[config.mk]
export PLATFORM = ihp-sg13g2
export DESIGN_NAME = adc_mux
export DESIGN_NICKNAME = d
export VERILOG_FILES = /design/src/rtl/adc_mux.sv
export SDC_FILE = /design/constraint.sdc
export NUM_CORES = 1
export LEC_CHECK = 0
export BUFFER_PORTS_ARGS = -buffer_cell sg13g2_buf_2
export CORE_ASPECT_RATIO = 2
export CORE_MARGIN = 22
export CORE_UTILIZATION = 58
export CTS_CLUSTER_DIAMETER = 150
export DETAILED_ROUTE_END_ITERATION = 8
export GPL_ROUTABILITY_DRIVEN = 0
export PLACE_DENSITY = 0.82
export SYNTH_ARGS = -nofsm -noshare
export SYNTH_HDL_FRONTEND = slang
export SYNTH_SLANG_ARGS = --single-unit
[constraint.sdc]
create_clock -name sck -period 7.9 [get_ports sck]
set_clock_uncertainty 0.15 [all_clocks]
set_input_delay 1.58 -clock sck [delete_from_list [all_inputs] [get_ports sck]]
set_output_delay 1.58 -clock sck [all_outputs]
set_load 0.01 [all_outputs]
[src/rtl/adc_mux.sv]
// Purpose: round-robin merge of NUM_CH ADC channels into one tagged first-word-fall-through output FIFO.
// Latency: a captured sample is visible at out_valid/out_data one cycle after its capture edge.
// Backpressure: a full FIFO holds the scan pointer and withholds ch_ready, so the ADC keeps its sample.
module adc_mux #(
    parameter  int NUM_CH     = 4,
    parameter  int FIFO_DEPTH = 8,
    localparam int CHW        = (NUM_CH > 1) ? $clog2(NUM_CH) : 1,
    localparam int CW         = $clog2(FIFO_DEPTH) + 1
) (
    input  logic                  sck,
    input  logic                  rst,
    input  logic                  start,
    input  logic [NUM_CH-1:0]     ch_valid,
    input  logic [32*NUM_CH-1:0]  ch_data,
    output logic [NUM_CH-1:0]     ch_ready,
    output logic                  out_valid,
    input  logic                  out_ready,
    output logic [31:0]           out_data,
    output logic [CHW-1:0]        out_ch,
    output logic                  frame_done,
    output logic [CW-1:0]         fifo_count
);

    localparam int AW = (FIFO_DEPTH > 1) ? $clog2(FIFO_DEPTH) : 1;

    localparam logic [1:0] ST_IDLE = 2'd0;
    localparam logic [1:0] ST_SCAN = 2'd1;
    localparam logic [1:0] ST_ACK  = 2'd2;

    localparam logic [CHW-1:0]    PTR_LAST = CHW'(NUM_CH - 1);
    localparam logic [CW-1:0]     DEPTH_C  = CW'(FIFO_DEPTH);
    localparam logic [NUM_CH-1:0] ALL_CH   = '1;

    logic [1:0]          state_q, state_d;
    logic [CHW-1:0]      ptr_q, ptr_d;
    logic [NUM_CH-1:0]   ch_ready_q, ch_ready_d;
    logic [NUM_CH-1:0]   mask_q, mask_d;
    logic                frame_done_q, frame_done_d;
    logic [AW-1:0]       wr_ptr_q, wr_ptr_d;
    logic [AW-1:0]       rd_ptr_q, rd_ptr_d;
    logic [CW-1:0]       count_q, count_d;
    logic [CHW+31:0]     mem_q [FIFO_DEPTH];
    logic [CHW+31:0]     mem_d [FIFO_DEPTH];

    logic                push;
    logic                pop;
    logic                fifo_full;
    logic                sel_valid;
    logic [31:0]         sel_data;
    logic [NUM_CH-1:0]   ptr_oh;
    logic [CHW-1:0]      ptr_inc;
    logic [NUM_CH-1:0]   mask_set;

    // Current channel under the scan pointer and the FIFO status seen by the scanner.
    always_comb begin
        sel_valid = ch_valid[ptr_q];
        sel_data  = ch_data[32*ptr_q +: 32];
        ptr_oh    = NUM_CH'(1) << ptr_q;
        ptr_inc   = (ptr_q == PTR_LAST) ? '0 : CHW'(ptr_q + 1'b1);
        // Registered count only: a pop in this cycle cannot make room for a push.
        fifo_full = (count_q == DEPTH_C);
        pop       = (count_q != '0) && out_ready;
    end

    // Scan FSM: examine one channel per cycle, capture, then spend one cycle acknowledging.
    always_comb begin
        state_d    = state_q;
        ptr_d      = ptr_q;
        ch_ready_d = '0;
        push       = 1'b0;
        case (state_q)
            ST_IDLE: begin
                if (start) begin
                    state_d = ST_SCAN;
                end
            end
            ST_SCAN: begin
                if (sel_valid) begin
                    if (!fifo_full) begin
                        push       = 1'b1;
                        ch_ready_d = ptr_oh;
                        ptr_d      = ptr_inc;
                        state_d    = ST_ACK;
                    end
                end else begin
                    ptr_d = ptr_inc;
                end
            end
            ST_ACK: begin
                state_d = ST_SCAN;
            end
            default: begin
                state_d = ST_IDLE;
            end
        endcase
    end

    // Frame tracking: once every channel has been captured, pulse frame_done and start a fresh mask.
    always_comb begin
        mask_set = mask_q | (push ? ptr_oh : '0);
        if (mask_set == ALL_CH) begin
            mask_d       = '0;
            frame_done_d = 1'b1;
        end else begin
            mask_d       = mask_set;
            frame_done_d = 1'b0;
        end
    end

    // FIFO pointers, occupancy and storage update.
    always_comb begin
        wr_ptr_d = push ? AW'(wr_ptr_q + 1'b1) : wr_ptr_q;
        rd_ptr_d = pop  ? AW'(rd_ptr_q + 1'b1) : rd_ptr_q;
        count_d  = count_q;
        if (push && !pop) begin
            count_d = count_q + 1'b1;
        end else if (!push && pop) begin
            count_d = count_q - 1'b1;
        end
        mem_d = mem_q;
        if (push) begin
            mem_d[wr_ptr_q] = {ptr_q, sel_data};
        end
    end

    // State registers; reset discards all FIFO contents and any pending acknowledge.
    always_ff @(posedge sck or posedge rst) begin
        if (rst) begin
            state_q      <= ST_IDLE;
            ptr_q        <= '0;
            ch_ready_q   <= '0;
            mask_q       <= '0;
            frame_done_q <= 1'b0;
            wr_ptr_q     <= '0;
            rd_ptr_q     <= '0;
            count_q      <= '0;
            for (int i = 0; i < FIFO_DEPTH; i++) begin
                mem_q[i] <= '0;
            end
        end else begin
            state_q      <= state_d;
            ptr_q        <= ptr_d;
            ch_ready_q   <= ch_ready_d;
            mask_q       <= mask_d;
            frame_done_q <= frame_done_d;
            wr_ptr_q     <= wr_ptr_d;
            rd_ptr_q     <= rd_ptr_d;
            count_q      <= count_d;
            mem_q        <= mem_d;
        end
    end

    // Head entry falls through to the outputs.
    always_comb begin
        ch_ready   = ch_ready_q;
        out_valid  = (count_q != '0);
        out_data   = mem_q[rd_ptr_q][31:0];
        out_ch     = mem_q[rd_ptr_q][CHW+31:32];
        frame_done = frame_done_q;
        fifo_count = count_q;
    end

endmodule

[ihp-sg13g2_excerpts/config.mk]
# Excerpt of ihp-sg13g2/config.mk
# A value set with ?= is a default, which the design's own settings replace.
export DONT_USE_CELLS += \
sg13g2_lgcp_1 \
sg13g2_sighold \
sg13g2_slgcp_1 \
sg13g2_dfrbp_2
export IO_PLACER_V ?= Metal2
export IO_PLACER_H ?= Metal3
export CORE_MARGIN ?= 17.5
export PLACE_DENSITY ?= 0.65
export MIN_ROUTING_LAYER    ?= Metal2
export MAX_ROUTING_LAYER    ?= Metal5
[ihp-sg13g2_excerpts/tech.lef]
# Excerpt of ihp-sg13g2/lef/sg13g2_tech.lef
LAYER Metal2
  TYPE ROUTING ;
  DIRECTION VERTICAL ;
  PITCH 0.48 ;
  WIDTH 0.20 ;
END Metal2
LAYER Metal3
  TYPE ROUTING ;
  DIRECTION HORIZONTAL ;
  PITCH 0.42 ;
  WIDTH 0.20 ;
END Metal3
LAYER Metal4
  TYPE ROUTING ;
  DIRECTION VERTICAL ;
  PITCH 0.48 ;
  WIDTH 0.20 ;
END Metal4
LAYER Metal5
  TYPE ROUTING ;
  DIRECTION HORIZONTAL ;
  PITCH 0.42 ;
  WIDTH 0.20 ;
END Metal5
# Excerpt of ihp-sg13g2/lef/sg13g2_stdcell.lef
SITE CoreSite
  CLASS CORE ;
  SIZE 0.48 BY 3.78 ;
END CoreSite
[ihp-sg13g2_excerpts/setRC.tcl]
# Excerpt of ihp-sg13g2/setRC.tcl
# Resistance in kohm and capacitance in pF, per um of wire. Final timing uses extracted values instead.
set_layer_rc -layer Metal2 -resistance 2.53519E-03 -capacitance 1.69121E-04
set_layer_rc -layer Metal3 -resistance 1.54329E-03 -capacitance 1.82832E-04
set_layer_rc -layer Metal4 -resistance 6.31424E-04 -capacitance 1.66454E-04
set_layer_rc -layer Metal5 -resistance 6.84051E-04 -capacitance 8.57431E-05
set_wire_rc -signal -resistance 2.07259E-03 -capacitance 1.73072E-04
set_wire_rc -clock -resistance 2.48603E-03 -capacitance 1.44812E-04
[ihp-sg13g2_excerpts/cells.lib]
/* Parts of the Liberty data used for synthesis and timing (excerpt, values as in the source). It
   holds, for a selection of cell families, the type with the most total area after synthesis (run
   1). Some cells of the worst setup path after layout (run 1) are included. Some of that path's
   arcs have their delay table, with only the index points near the path's slews and loads. Of an
   arc's conditions, only those that set its delay on the path are kept. The other tables are
   samples, cut to their first index points. Everything else is left out. */
/* ihp-sg13g2/lib/sg13g2_stdcell_typ_1p20V_25C.lib */
library (sg13g2_stdcell_typ_1p20V_25C) {
  delay_model : table_lookup;
  capacitive_load_unit (1,pf);
  leakage_power_unit : "1pW";
  time_unit : "1ns";
  voltage_unit : "1V";
  nom_temperature : 25;
  nom_voltage : 1.2;
  operating_conditions (sg13g2_stdcell_typ_1p20V_25C) {
    process : 1;
    temperature : 25;
    voltage : 1.2;
  }
  power_lut_template (POWER_7x7ds1) {
    variable_1 : input_transition_time;
    variable_2 : total_output_net_capacitance;
  }
  lu_table_template (TIMING_DELAY_7x7ds1) {
    variable_1 : input_net_transition;
    variable_2 : total_output_net_capacitance;
  }
  power_lut_template (passive_POWER_7x1ds1) {
    variable_1 : input_transition_time;
  }
  cell (sg13g2_buf_1) {
    area : 7.2576;
    cell_leakage_power : 110.317;
    pin (X) {
      direction : "output";
      function : "A";
      timing () {
        related_pin : "A";
        timing_sense : positive_unate;
        timing_type : combinational;
        cell_rise (TIMING_DELAY_7x7ds1) {
          index_1 ("0.0966, 0.174, 0.3294, 0.6408");
          index_2 ("0.039, 0.0648, 0.108");
          values ( \
            "0.192875, 0.26469, 0.385024", \
            "0.214343, 0.286279, 0.406452", \
            "0.246186, 0.317797, 0.437829", \
            "0.292117, 0.363637, 0.483223" \
          );
        }
      }
    }
    pin (A) {
      direction : "input";
      capacitance : 0.00226339;
    }
  }
  cell (sg13g2_buf_2) {
    area : 9.072;
    pin (X) {
      direction : "output";
      function : "A";
      timing () {
        related_pin : "A";
        timing_sense : positive_unate;
        timing_type : combinational;
        cell_fall (TIMING_DELAY_7x7ds1) {
          index_1 ("0.0186, 0.0966");
          index_2 ("0.001, 0.0468, 0.078");
          values ( \
            "0.0610477, 0.122568, 0.157706", \
            "0.0973287, 0.160149, 0.195372" \
          );
        }
      }
    }
    pin (A) {
      direction : "input";
      capacitance : 0.00261926;
    }
  }
  cell (sg13g2_dfrbpq_1) {
    area : 48.9888;
    cell_leakage_power : 510.516;
    pin (Q) {
      direction : "output";
      function : "IQ";
      timing () {
        related_pin : "CLK";
        timing_sense : non_unate;
        timing_type : rising_edge;
        cell_rise (TIMING_DELAY_7x7ds1) {
          index_1 ("0.0186, 0.0966, 0.174");
          index_2 ("0.0234, 0.039, 0.0648, 0.108");
          values ( \
            "0.221556, 0.264872, 0.336742, 0.456284", \
            "0.259702, 0.303134, 0.374646, 0.494267", \
            "0.28525, 0.328671, 0.400172, 0.519756" \
          );
        }
      }
    }
    pin (CLK) {
      direction : "input";
      capacitance : 0.00276968;
      internal_power () {
        rise_power (passive_POWER_7x1ds1) {
          index_1 ("0.0186, 0.0966");
          values ( \
            "0.0110468, 0.0106605" \
          );
        }
      }
    }
    pin (D) {
      direction : "input";
      capacitance : 0.00141962;
    }
    pin (RESET_B) {
      direction : "input";
      capacitance : 0.00508666;
    }
    ff (IQ,IQN) {
      clear : "RESET_B'";
      clocked_on : "CLK";
      next_state : "D";
    }
  }
  cell (sg13g2_mux2_1) {
    area : 18.144;
    cell_leakage_power : 246.339;
    pin (X) {
      direction : "output";
      function : "(!S*A0)+(S*A1)";
      timing () {
        related_pin : "A0";
        timing_sense : positive_unate;
        timing_type : combinational;
        cell_fall (TIMING_DELAY_7x7ds1) {
          index_1 ("0.0186, 0.0966, 0.174");
          index_2 ("0.001, 0.0234, 0.039");
          values ( \
            "0.0971854, 0.171616, 0.209093", \
            "0.128783, 0.204304, 0.241968", \
            "0.152721, 0.23051, 0.268471" \
          );
        }
      }
      internal_power () {
        related_pin : "S";
        rise_power (POWER_7x7ds1) {
          index_1 ("0.0186, 0.0966");
          index_2 ("0.001, 0.0234, 0.039");
          values ( \
            "0.00907677, 0.00945737, 0.00948487", \
            "0.00898543, 0.00934673, 0.00940513" \
          );
        }
      }
    }
    pin (A0) {
      direction : "input";
      capacitance : 0.00278055;
    }
    pin (A1) {
      direction : "input";
      capacitance : 0.00288461;
    }
    pin (S) {
      direction : "input";
      capacitance : 0.00505031;
    }
  }
  cell (sg13g2_mux4_1) {
    area : 38.1024;
    pin (X) {
      direction : "output";
      function : "(A0*(!S0*!S1))+(A1*(S0*!S1))+(A2*(!S0*S1))+(A3*(S0*S1))";
      timing () {
        related_pin : "S0";
        timing_sense : negative_unate;
        timing_type : combinational;
        when : "(A2 * !A3 * S1)";
        cell_fall (TIMING_DELAY_7x7ds1) {
          index_1 ("0.3294, 0.6408, 1.263");
          index_2 ("0.001, 0.0234");
          values ( \
            "0.296848, 0.377372", \
            "0.352369, 0.433161", \
            "0.432988, 0.514317" \
          );
        }
      }
    }
    pin (A0) {
      direction : "input";
      capacitance : 0.0027824;
    }
    pin (A1) {
      direction : "input";
      capacitance : 0.00275974;
    }
    pin (A2) {
      direction : "input";
      capacitance : 0.00278105;
    }
    pin (A3) {
      direction : "input";
      capacitance : 0.00284281;
    }
    pin (S0) {
      direction : "input";
      capacitance : 0.00824878;
    }
    pin (S1) {
      direction : "input";
      capacitance : 0.00501805;
    }
  }
  cell (sg13g2_xnor2_1) {
    area : 14.5152;
    cell_leakage_power : 194.767;
    pin (Y) {
      direction : "output";
      function : "!(A^B)";
    }
    pin (A) {
      direction : "input";
      capacitance : 0.00562179;
    }
    pin (B) {
      direction : "input";
      capacitance : 0.00508831;
    }
  }
}
Yosys cells after proc, flatten, opt, wreduce, memory -nomap -nowiden
Cells that the tools add are included.

storage, ports and cells
  flip-flop bits (word level) = 295
  input port bits = 136
  output and inout port bits = 44
  word-level logic and storage cells = 76

cells by class
  $add $sub $neg = 5
  magnitude comparators = 4
  equality and inequality tests = 9
  shift-type cells = 2
  mux-type cells = 26
  bitwise logic cells = 3
  reductions and logical operators = 11

operator list
  operator                                                     count
  bitwise mux 272 bit                                          1
  indexed part select 128 x 8 -> 32 bit                        1
  binary-select mux 34 bit (select 3 bit)                      1
  demux 34 bit (select 3 bit)                                  1
  2-to-1 mux 34 bit                                            3
  2-to-1 mux 4 bit                                             7
  2-to-1 mux 2 bit                                             6
  equality test 4 bit (second input constant)                  2
  greater-or-equal comparator 4 bit (second input constant)    2
  inequality test 2 bit (second input constant)                4
  inverter 3 -> 4 bit                                          2
  adder 3 x 1 -> 3 bit (second input constant)                 2
  case mux 2 bit (3 select lines)                              1
  2-to-1 mux 1 bit                                             5
  adder 4 x 1 -> 4 bit (second input constant)                 1
  equality test 2 bit (second input constant)                  2
  logical AND 1 bit                                            4
  less-than comparator 4 x 1 -> 1 bit (second input constant)  1
  bitwise OR 4 bit                                             1
  nonzero test 4 bit                                           1
  left shift 1 x 2 -> 4 bit (first input constant)             1
  subtractor 4 x 1 -> 4 bit (second input constant)            1
  less-than comparator 2 x 3 -> 1 bit (second input constant)  1
  AND reduction 3 bit                                          1
  7 further kinds                                              8

Logic depth before layout (Yosys ltp)
Gate-level depths: netlist (run 1).

  depth after elaboration = 8
  gate-level depth with buffers = 10

Least setup slack after synthesis (run 1)
OpenSTA, ideal clock, no wires.

  path kind = register to output
  start point = register rd_ptr_q[0]
  end point = output out_ch[0]
  arrival time = 1.097 ns
  required time = 6.170 ns
  path slack = 5.073 ns
  stages on the path, launching flop included = 5
  buffers on the path = 2
  cell sequence = dfrbpq_1 > buf_1 > buf_1 > mux4_1 > mux2_1

on the way
  cells in the longest elaborated chain, start to end = 4

RTL lines
  element                                                line  source
  start, declared                                        40    logic [AW-1:0] rd_ptr_q, rd_ptr_d;
  start signal, assigned                                 147   rd_ptr_q <= rd_ptr_d;
  inverter 3 -> 4 bit (not written as such)              158   out_ch = mem_q[rd_ptr_q][CHW+31:32];
  binary-select mux 34 bit (select 3 bit)                158
  2-to-1 mux 34 bit (not written as such) (2 in series)  158
  end, declared                                          19    output logic [CHW-1:0] out_ch,

Every way passes these cells. The select of a mux whose other input is x is not followed.

Worst setup path in the final report (run 1)
  start point = register rd_ptr_q[0]
  end point = output out_data[30]

on the way
  cells in the longest elaborated chain, start to end = 4

RTL lines
  element                                    line  source
  inverter 3 -> 4 bit (not written as such)  157   out_data = mem_q[rd_ptr_q][31:0];
  binary-select mux 34 bit (select 3 bit)    157
  2-to-1 mux 34 bit (2 in series)            --
  end, declared                              18    output logic [31:0] out_data,

Every way passes these cells. The select of a mux whose other input is x is not followed.

Use of the excerpt's cells after synthesis (run 1)
instances and area
  cell              count  total area (µm²)
  dfrbpq_1          295    14451.7
  mux2_1            306    5552.1
  mux4_1            101    3848.3
  buf_1             60     435.5
  xnor2_1           9      130.6
  buf_2             10     90.7
  other types (25)  121    1703.7
  all cells         902    26212.6

Worst setup path after layout (run 1), arc by arc
Extracted parasitics: loads include the wires, and delays are computed at the effective capacitance, not at the whole load.

launch
  path kind = register to output
  launch clock arrival = 0.2614 ns

arc by arc
  cell      pins    edges       wire delay to the input (ns)  input transition (ns)  load capacitance (pF)  cell delay (ns)
  dfrbpq_1  CLK->Q  rise->rise  0.0000                        0.0242                 0.0583                 0.3207
  buf_1     A->X    rise->rise  0.0010                        0.2401                 0.0659                 0.3020
  buf_1     A->X    rise->rise  0.0016                        0.2725                 0.0796                 0.3467
  buf_1     A->X    rise->rise  0.0013                        0.3274                 0.0872                 0.3784
  buf_1     A->X    rise->rise  0.0020                        0.3580                 0.1001                 0.4187
  mux4_1    S0->X   rise->fall  0.0009                        0.4095                 0.0066                 0.3312
  mux2_1    A0->X   fall->fall  0.0001                        0.0554                 0.0093                 0.1399
  buf_2     A->X    fall->fall  0.0002                        0.0521                 0.0163                 0.0971

end of the path
  arrival time = 2.6036 ns
  required time = 6.1700 ns
  path slack = 3.5664 ns

==> flow_summary.yaml, run 1 <==
status:
  outcome: "finished, final reports clean"
power:
  p_per_area_nw_per_um2: 227
  power_mw: 6.72
  irDropWorstVdd_mv: 1.55
  leakage_nw: 1220
die:
  tap_cells: 0
  start_util: 0.584
  die-height_um: 345
  core_um2: 44900
  ios: 180
  die_area_um2: 67000
  rows: 79
  die_width_um: 194
sta:
  worst_pin_slew_ns: 1.03
  hold_viol: 0
  fin_crit_sh: 0.549
  fin_crit_ns: 4.33
  rsz0062_at_grt: "no"
  worst_hold_slack_ns: 0.164
  setup_viol: 0
  drv_slew: 0
  final.setup.worst_slack_ns: 3.57
  fmax_mhz: 231
  finalSetupTns_ns: 0
  fanout_violations: 0
  relSlewSlack: 0.591
layout:
  stdcell_count: 1155
  nNetsFinal: 1289
  finish.utilization: 0.659
  area_delta_synth_final_pct: 12.8
  layout-drive-gt1-share: 0.201
  n_antenna_cell: 0
  final_area_um2: 29600
  nFillCells: 1858
route:
  drt-initial-drc-count: 365
  drc: 0
  viasPerCell: 7.13
  routedWlPerCell_um: 41.8
  drtAntennaViolNets: 0
  dr.pass1.iters: 4
  drt_wl_total_um: 48300
  num_vias: 8233
  wl_metal4_um: 319
  wl_metal3_um: 20500
  wl_metal2_um: 27400
clock_tree:
  cts_root_buf: "buf_16"
  post_cts_resize_count: 0
  cts_setup_buffers: 0
  cts_tree: "done"
  clk_path_buf_depth: 3
  cts_hold_buf: 0
  numCtsBuffers: 46
  htreeDepth: 3
  clkSinkCount: 295
  path_clk_slew_ns: 0.02
  clk_latency_ns: 0.26
placement:
  dp_hpwl_um: 36800
  place.port_buffers: 179
  place_inst: 1105
  dp_slack_ns: 3.75
  place_area_um2: 27300
yosys:
  post-synth-top-area-cell: "dfrbpq_1"
  ys_ff_latch: 295
  synth_top_area_frac: 0.551
  synth_nets: 1038
  ys_seq_area_frac: 0.551
  ys_top_cells_by_area: "dfrbpq_1 (55%), mux2_1 (21%), mux4_1 (15%), buf_1 (1.7%), buf_16 (1.6%)"
  yosysWarnings: 1
  netlist_area_um2: 26200
  ys.flop_type: "dfrbpq_1"
  postSynthAreaPerCell_um2: 29.1
  synth_cell_types: 31
  synthCells: 902
grt:
  track_usage: 0.0957
  grt_pass1_vias: 9108
  grt_max_degree: 9
  grt_pass1_wl_um: 71800
  gr-total-overflow: 0
  antenna_found_initial: 0
worst_setup_path:
  cp-start-kind: "register"
  cp.arrival_ns: 2.60
  endpoint_kind: "primary output"
  crit_fanout: 8
  crit_type: "reg -> out"
  cp.required_ns: 6.17
min_path:
  hold_class: "reg -> reg"
flow_run:
  drv_cap: 0
## placed cells by master, fill, tap and decap left out, types with 2 or more instances in the layout
master / count
a21oi_1: 9
nor3_1: 2
buf_2: 179
nor4_1: 2
nand3_1: 6
inv_1: 11
nor2_1: 7
nand2b_1: 4
and2_1: 4
buf_1: 128
dfrbpq_1: 295
xnor2_1: 9
and4_1: 2
or2_1: 3
nand4_1: 9
a21o_1: 3
buf_16: 49
o21ai_1: 3
nor2b_1: 4
mux2_1: 306
mux4_1: 101
and3_1: 3
a221oi_1: 2
nand2_1: 9
## worst max-delay path, cell delays in order (launching register included)
cell and delay, ns:
dfrbpq_1 0.32, buf_1 0.30, buf_1 0.35, buf_1 0.38, buf_1 0.42, mux4_1 0.33, mux2_1 0.14, buf_2 0.10
## cell type report
type	count	area, µm²	share of cell area
clock inverter	1	5.44	0.000184
clock buffer	49	2220	0.0752
multi-input combinational	492	10300	0.347
sequential	295	14500	0.489
timing repair buffer	307	2550	0.0863
inverter	11	65.3	0.00221
## cell usage after synthesis (all sizes together), types with 2 or more instances
cell type	number
nor4	2
and2	4
o21ai	3
inv	11
buf	104
dfrbpq	295
and4	2
nor3	3
mux2	306
nor2	7
or2	3
and3	3
nor2b	4
nand4	9
nand2b	4
a221oi	2
xnor2	9
mux4	101
nand3	6
nand2	10
a21o	3
a21oi	10
## report_power, final
group | internal, mW | switching, mW | total (mW)
combinational | 1.26 | 0.842 | 2.10
sequential | 3.01 | 0.273 | 3.28
clock | 0.902 | 0.438 | 1.34
## state kept, by name (all words and copies together), names as in the netlist
name and cells:
rd_ptr_q 3, ch_ready 4, fifo_count 4, mask_q 4, wr_ptr_q 3, frame_done 1, state_q 2, ptr_q 2
mem_q 272
## routing by layer
layer,vias to the layer above,part of all wire,track usage
Metal5,-,0,0
Metal1,4226,-,-
Metal2,3937,0.57,0.250
Metal3,70,0.43,0.143
Metal4,0,0.0066,0
## final timing paths
path | end | slack [ns] | cells past startpoint | start
worst max-delay path | out_data[30] | 3.57 | 7 | rd_ptr_q[0]
worst min-delay path | state_q[0] | 0.16 | 1 | state_q[0]
worst max register to register | mem_q[231] | 5.00 | 7 | ptr_q[1]
worst min register to register | state_q[0] | 0.16 | 1 | state_q[0]
max in group asynchronous | mem_q[34] | 4.68 | 8 | rst
min in group asynchronous | mem_q[111] | 1.67 | 3 | rst
## kinds of logic (layout without fill, tap and decap cells)
| kind of cell | count (synthesis) | in the layout | synth area share |
|---|---|---|---|
| mux | 407 | 407 | 0.359 |
| flops | 295 | 295 | 0.551 |
| buf+inv | 115 | 368 | 0.0568 |
| simple gates | 57 | 57 | 0.0206 |
| compound gates | 19 | 19 | 0.00768 |
| xor+xnor | 9 | 9 | 0.00498 |
(Power assumes the default switching activity.)
==> run 2: changes to the inputs <==
--- a/config.mk
+++ b/config.mk
@@ -8,11 +8,11 @@
 export BUFFER_PORTS_ARGS = -buffer_cell sg13g2_buf_2
 export CORE_ASPECT_RATIO = 2
 export CORE_MARGIN = 22
-export CORE_UTILIZATION = 58
+export CORE_UTILIZATION = 53
 export CTS_CLUSTER_DIAMETER = 150
 export DETAILED_ROUTE_END_ITERATION = 8
 export GPL_ROUTABILITY_DRIVEN = 0
-export PLACE_DENSITY = 0.82
+export PLACE_DENSITY = 0.79
 export SYNTH_ARGS = -nofsm -noshare
 export SYNTH_HDL_FRONTEND = slang
 export SYNTH_SLANG_ARGS = --single-unit
==> constraint.sdc (replaced) <==
create_clock -name sck -period 3.8 [get_ports sck]
set_clock_uncertainty 0.15 [all_clocks]
set_input_delay 0.76 -clock sck [delete_from_list [all_inputs] [get_ports sck]]
set_output_delay 0.76 -clock sck [all_outputs]
set_load 0.01 [all_outputs]
==> run 2 against run 1 <==
  * Combinational power increased by 110%
  * Non-clock buffer count up 16
  * Largest cell class unchanged
  * Highest routed layer is now Metal5
  * Via count grew 1.4%
  * Routed wire length grew 0.95%
  * Sequential power grew 110%
  * Cell area up 0.45%
  * Setup slack got worse by 2.7 ns
  * Cell count up 1.4%
  * Worst hold slack is essentially flat
  * Critical path type unchanged
==> flow_summary.yaml, run 2 (same netlist as run 1, synthesis figures left out) <==
status:
  outcome: "finished, final reports clean"
clock_tree:
  path_clk_slew_ns: 0.02
  clk_path_buf_depth: 3
  post_cts_resize_count: 0
  cts_setup_buffers: 0
  clkSinkCount: 295
  numCtsBuffers: 46
  cts_tree: "done"
  clk_latency_ns: 0.27
  cts_root_buf: "buf_16"
  cts_hold_buf: 0
  htreeDepth: 3
layout:
  final_common_cell: "mux2_1"
  largest_reg_flops: 272
  nFillCells: 2191
  layout-drive-gt1-share: 0.207
  nNetsFinal: 1305
  stdcell_count: 1171
  regMostFlops: "mem_q"
  finish.utilization: 0.603
  area_delta_synth_final_pct: 13.3
  layout_common_cells: "mux2_1 (306), dfrbpq_1 (295), buf_2 (188)"
  n_antenna_cell: 0
sta:
  fanout_violations: 0
  final.setup.worst_slack_ns: 0.905
  fmax_mhz: 345
  fin_crit_sh: 0.762
  fin_crit_ns: 2.89
  relSlewSlack: 0.687
  hold_viol: 0
  setup_viol: 0
  rsz0062_at_grt: "no"
  finalSetupTns_ns: 0
  worst_pin_slew_ns: 0.784
  drv_slew: 0
route:
  num_vias: 8347
  wl_metal4_um: 917
  routedWlPerCell_um: 41.6
  dr.max_layer_used: "Metal5"
  drt_wl_total_um: 48700
  dr.pass1.iters: 4
  wl_metal3_um: 20200
  drtAntennaViolNets: 0
  viasPerCell: 7.13
  drt-initial-drc-count: 364
  wl_metal2_um: 27600
  drc: 0
worst_setup_path:
  crit_type: "reg -> out"
  cp.arrival_ns: 1.98
  slowest_stage: "dfrbpq_1"
  cp.required_ns: 2.89
  crit_chain: "buf_1 -> buf_1 -> mux4_1 -> mux2_1 -> buf_2"
  slowest_delay_ns: 0.41
  endpoint_kind: "primary output"
  cp-start-kind: "register"
  path_common_cell: "buf_1"
  crit_fanout: 8
flow_run:
  drv_cap: 0
die:
  rows: 83
  tap_cells: 0
  start_util: 0.532
  core_um2: 49200
  die_width_um: 201
  ios: 180
  die_area_um2: 72200
  die-height_um: 359
grt:
  grt_max_degree: 9
  grt_pass1_wl_um: 72300
  gr-total-overflow: 0
  grt_pass1_vias: 9146
  antenna_found_initial: 0
  track_usage: 0.0895
power:
  irDropWorstVdd_mv: 4.02
  p_per_area_nw_per_um2: 471
  leakage_nw: 1490
min_path:
  hold_class: "reg -> reg"
placement:
  place.port_buffers: 179
  dp_hpwl_um: 37500
  dp_slack_ns: 0.983
  place_inst: 1121
==> run 2: cell types whose count changed in the layout (fill, tap and decap cells not counted) <==
cell and change:
inv_1 -1, buf_1 +7, buf_2 +9, inv_2 +1
==> run 2: final cells by class <==
| type | count | area (µm²) | area share |
|---|---|---|---|
| Clock buffer | 49 | 2220 | 0.0748 |
| Multi-Input combinational cell | 492 | 10300 | 0.346 |
| Timing Repair Buffer | 323 | 2690 | 0.0904 |
| Clock inverter | 1 | 5.44 | 0.000183 |
| Sequential cell | 295 | 14500 | 0.487 |
| Inverter | 11 | 67.1 | 0.00226 |
==> run 2: power breakdown <==
| part | switching (mW) | internal (mW) |
|---|---|---|
| registers | 0.586 | 6.25 |
| logic | 1.77 | 2.62 |
| clock network | 0.900 | 1.87 |
==> run 2: metal layers <==
| layer | up-vias | global-route usage |
|---|---|---|
| Metal1 | 4257 | - |
| Metal4 | 2 | 0.00330 |
| Metal3 | 98 | 0.130 |
| Metal5 | - | 0 |
| Metal2 | 3990 | 0.236 |
==> run 2: path summary, 6_finish.rpt <==
path / start / end / slack (ns) / depth (start not counted)
worst max-delay path: rd_ptr_q[0] / out_data[21] / 0.91 / 5
worst min-delay path: state_q[0] / state_q[0] / 0.16 / 1
worst max register to register: ptr_q[1] / mem_q[126] / 1.55 / 7
worst min register to register: state_q[0] / state_q[0] / 0.16 / 1
max in group asynchronous: rst / mem_q[138] / 1.90 / 6
min in group asynchronous: rst / mem_q[48] / 0.64 / 2
==> run 2: critical path, delay by kind of cell, from the launching register on <==
| family | cells | cell delay [ns] |
|---|---|---|
| DFF | 1 | 0.41 |
| muxes | 2 | 0.47 |
| buffers and inverters | 3 | 0.83 |
==> run 2: metrics by stage <==
stage / hold slack [ns] / instance area, µm² / total power, mW
after floorplan: 0.123 / 26200 / 10.2
after global placement: 0.143 / 27500 / 11.2
after detailed placement: 0.145 / 27500 / 11.3
after CTS: 0.155 / 29700 / 14.1
after global routing: 0.170 / 29700 / 14.6
final: 0.163 / 29700 / 14.0
==> run 3: changes to the inputs <==
--- a/config.mk
+++ b/config.mk
@@ -8,11 +8,11 @@
 export BUFFER_PORTS_ARGS = -buffer_cell sg13g2_buf_2
 export CORE_ASPECT_RATIO = 2
 export CORE_MARGIN = 22
-export CORE_UTILIZATION = 53
+export CORE_UTILIZATION = 58
 export CTS_CLUSTER_DIAMETER = 150
 export DETAILED_ROUTE_END_ITERATION = 8
 export GPL_ROUTABILITY_DRIVEN = 0
-export PLACE_DENSITY = 0.79
+export PLACE_DENSITY = 0.82
 export SYNTH_ARGS = -nofsm -noshare
 export SYNTH_HDL_FRONTEND = slang
 export SYNTH_SLANG_ARGS = --single-unit
==> constraint.sdc (replaced) <==
create_clock -name sck -period 2.9 [get_ports sck]
set_clock_uncertainty 0.15 [all_clocks]
set_input_delay 0.58 -clock sck [delete_from_list [all_inputs] [get_ports sck]]
set_output_delay 0.58 -clock sck [all_outputs]
set_load 0.01 [all_outputs]
==> run 3 against run 2 <==
  * Global-route usage grew 0.43 points
  * Core utilization increased by 6.1 points
  * Largest cell class unchanged
  * Cell count up 0.26%
  * First-iteration DRC count down 3.3%
  * Count of clock-buffer cells in the layout unchanged
  * Non-clock buffer count up 3
  * Cell area up 0.35%
==> flow_summary.yaml, run 3 (same netlist as run 1, synthesis figures left out) <==
clock_tree:
  clk_path_buf_depth: 3
  cts_tree: "done"
  numCtsBuffers: 46
  clk_latency_ns: 0.26
  cts_root_buf: "buf_16"
  cts_setup_buffers: 0
  path_clk_slew_ns: 0.02
  post_cts_resize_count: 0
  cts_hold_buf: 0
  htreeDepth: 3
  clkSinkCount: 295
die:
  ios: 180
  tap_cells: 0
  rows: 79
  die-height_um: 345
  die_area_um2: 67000
  start_util: 0.584
  core_um2: 44900
  die_width_um: 194
layout:
  largest_reg_flops: 272
  final_common_cell: "mux2_1"
  n_antenna_cell: 0
  layout_common_cells: "mux2_1 (306), dfrbpq_1 (295), buf_2 (194)"
  area_delta_synth_final_pct: 13.7
  regMostFlops: "mem_q"
  layout-drive-gt1-share: 0.218
  nNetsFinal: 1308
  final_area_um2: 29800
placement:
  dp_hpwl_um: 35800
  place_area_um2: 27600
  place.port_buffers: 179
status:
  outcome: "finished, final reports clean"
route:
  viasPerCell: 7.02
  wl_metal2_um: 26900
  drc: 0
  dr.max_layer_used: "Metal4"
  wl_metal3_um: 19700
  dr.pass1.iters: 4
  drtAntennaViolNets: 0
  routedWlPerCell_um: 40.3
  drt-initial-drc-count: 352
  num_vias: 8238
  wl_metal4_um: 718
  drt_wl_total_um: 47300
worst_setup_path:
  slowest_delay_ns: 0.36
  cp_top_family: "buffers and inverters"
  cp.required_ns: 2.17
  cp.arrival_ns: 1.69
  timing.rr.end: "mem_q[57]"
  r2r_start: "ptr_q[1]"
  endpoint_kind: "primary output"
  slowest_stage: "buf_1"
  ff2ff_setup_slack_ns: 0.79
  rr_worst_depth: 5
  crit_type: "reg -> out"
  crit_fanout: 8
  crit_chain: "buf_4 -> buf_1 -> mux4_1 -> mux2_1 -> buf_2"
  cp-start-kind: "register"
  cp.buffers_inverters: 3
sta:
  worst_pin_slew_ns: 0.530
  drv_slew: 0
  fin_crit_ns: 2.42
  hold_viol: 0
  fin_crit_sh: 0.836
  finalSetupTns_ns: 0
  fanout_violations: 0
  worst_hold_slack_ns: 0.152
  rsz0062_at_grt: "no"
  setup_viol: 0
  fmax_mhz: 412
  relSlewSlack: 0.789
min_path:
  hold_start: "state_q[0]"
  hold_class: "reg -> reg"
  holdPathEnd: "state_q[0]"
  whs_path_depth: 1
grt:
  gr-total-overflow: 0
  track_usage: 0.0938
  grt_pass1_vias: 9089
  grt_max_degree: 9
  antenna_found_initial: 0
  grt_pass1_wl_um: 70600
power:
  leakage_nw: 1210
  p_per_area_nw_per_um2: 613
  irDropWorstVdd_mv: 4.62
flow_run:
  drv_cap: 0
## run 3: cell types whose count changed in the layout (fill, tap and decap cells not counted)
cell / change
buf_1: -11
buf_2: +6
buf_4: +7
buf_8: +1
inv_2: -1
inv_4: +1
## run 3: worst max path at each step
stage | startpoint | endpoint | slack (ns) | cells past startpoint
5_1_grt | rd_ptr_q[0] | out_data[6] | 0.33 | 5
3_5_place_dp | ch_valid[1] | mem_q[27] | 0.55 | 8
6_report | rd_ptr_q[0] | out_data[6] | 0.48 | 5
3_3_place_gp | ch_valid[1] | mem_q[2] | 0.61 | 8
4_1_cts | rd_ptr_q[0] | out_data[5] | 0.40 | 5
2_1_floorplan | rst | ch_ready[0] | 0.67 | 1
## run 3: power by group
| part | internal (mW) | switching (mW) |
|---|---|---|
| combinational | 3.45 | 2.26 |
| clock | 2.46 | 1.20 |
| sequential | 8.19 | 0.715 |
## run 3: per-layer routing
| layer | global-route usage | vias up |
|---|---|---|
| Metal4 | 0.000596 | 0 |
| Metal1 | - | 4258 |
| Metal5 | 0 | - |
| Metal2 | 0.250 | 3889 |
| Metal3 | 0.136 | 91 |
## run 3: cell type report
| class | instances | area, µm² |
|---|---|---|
| Sequential cell | 295 | 14500 |
| Fill cell | 1856 | 15100 |
| Timing Repair Buffer | 326 | 2790 |
| Inverter | 11 | 70.8 |
| Multi-Input combinational cell | 492 | 10300 |
| Clock buffer | 49 | 2220 |
| Clock inverter | 1 | 5.44 |
## run 3: metrics by stage
stage          instances  setup WS, ns  utilization  power (mW)
2_1_floorplan        902         0.674            -        13.3
3_3_place_gp        1124         0.608        0.615        14.6
3_5_place_dp        1124         0.546        0.615        14.7
4_1_cts             1174         0.396        0.664        18.4
5_1_grt             1174         0.328        0.664        19.0
6_report            1174         0.476        0.664        18.3
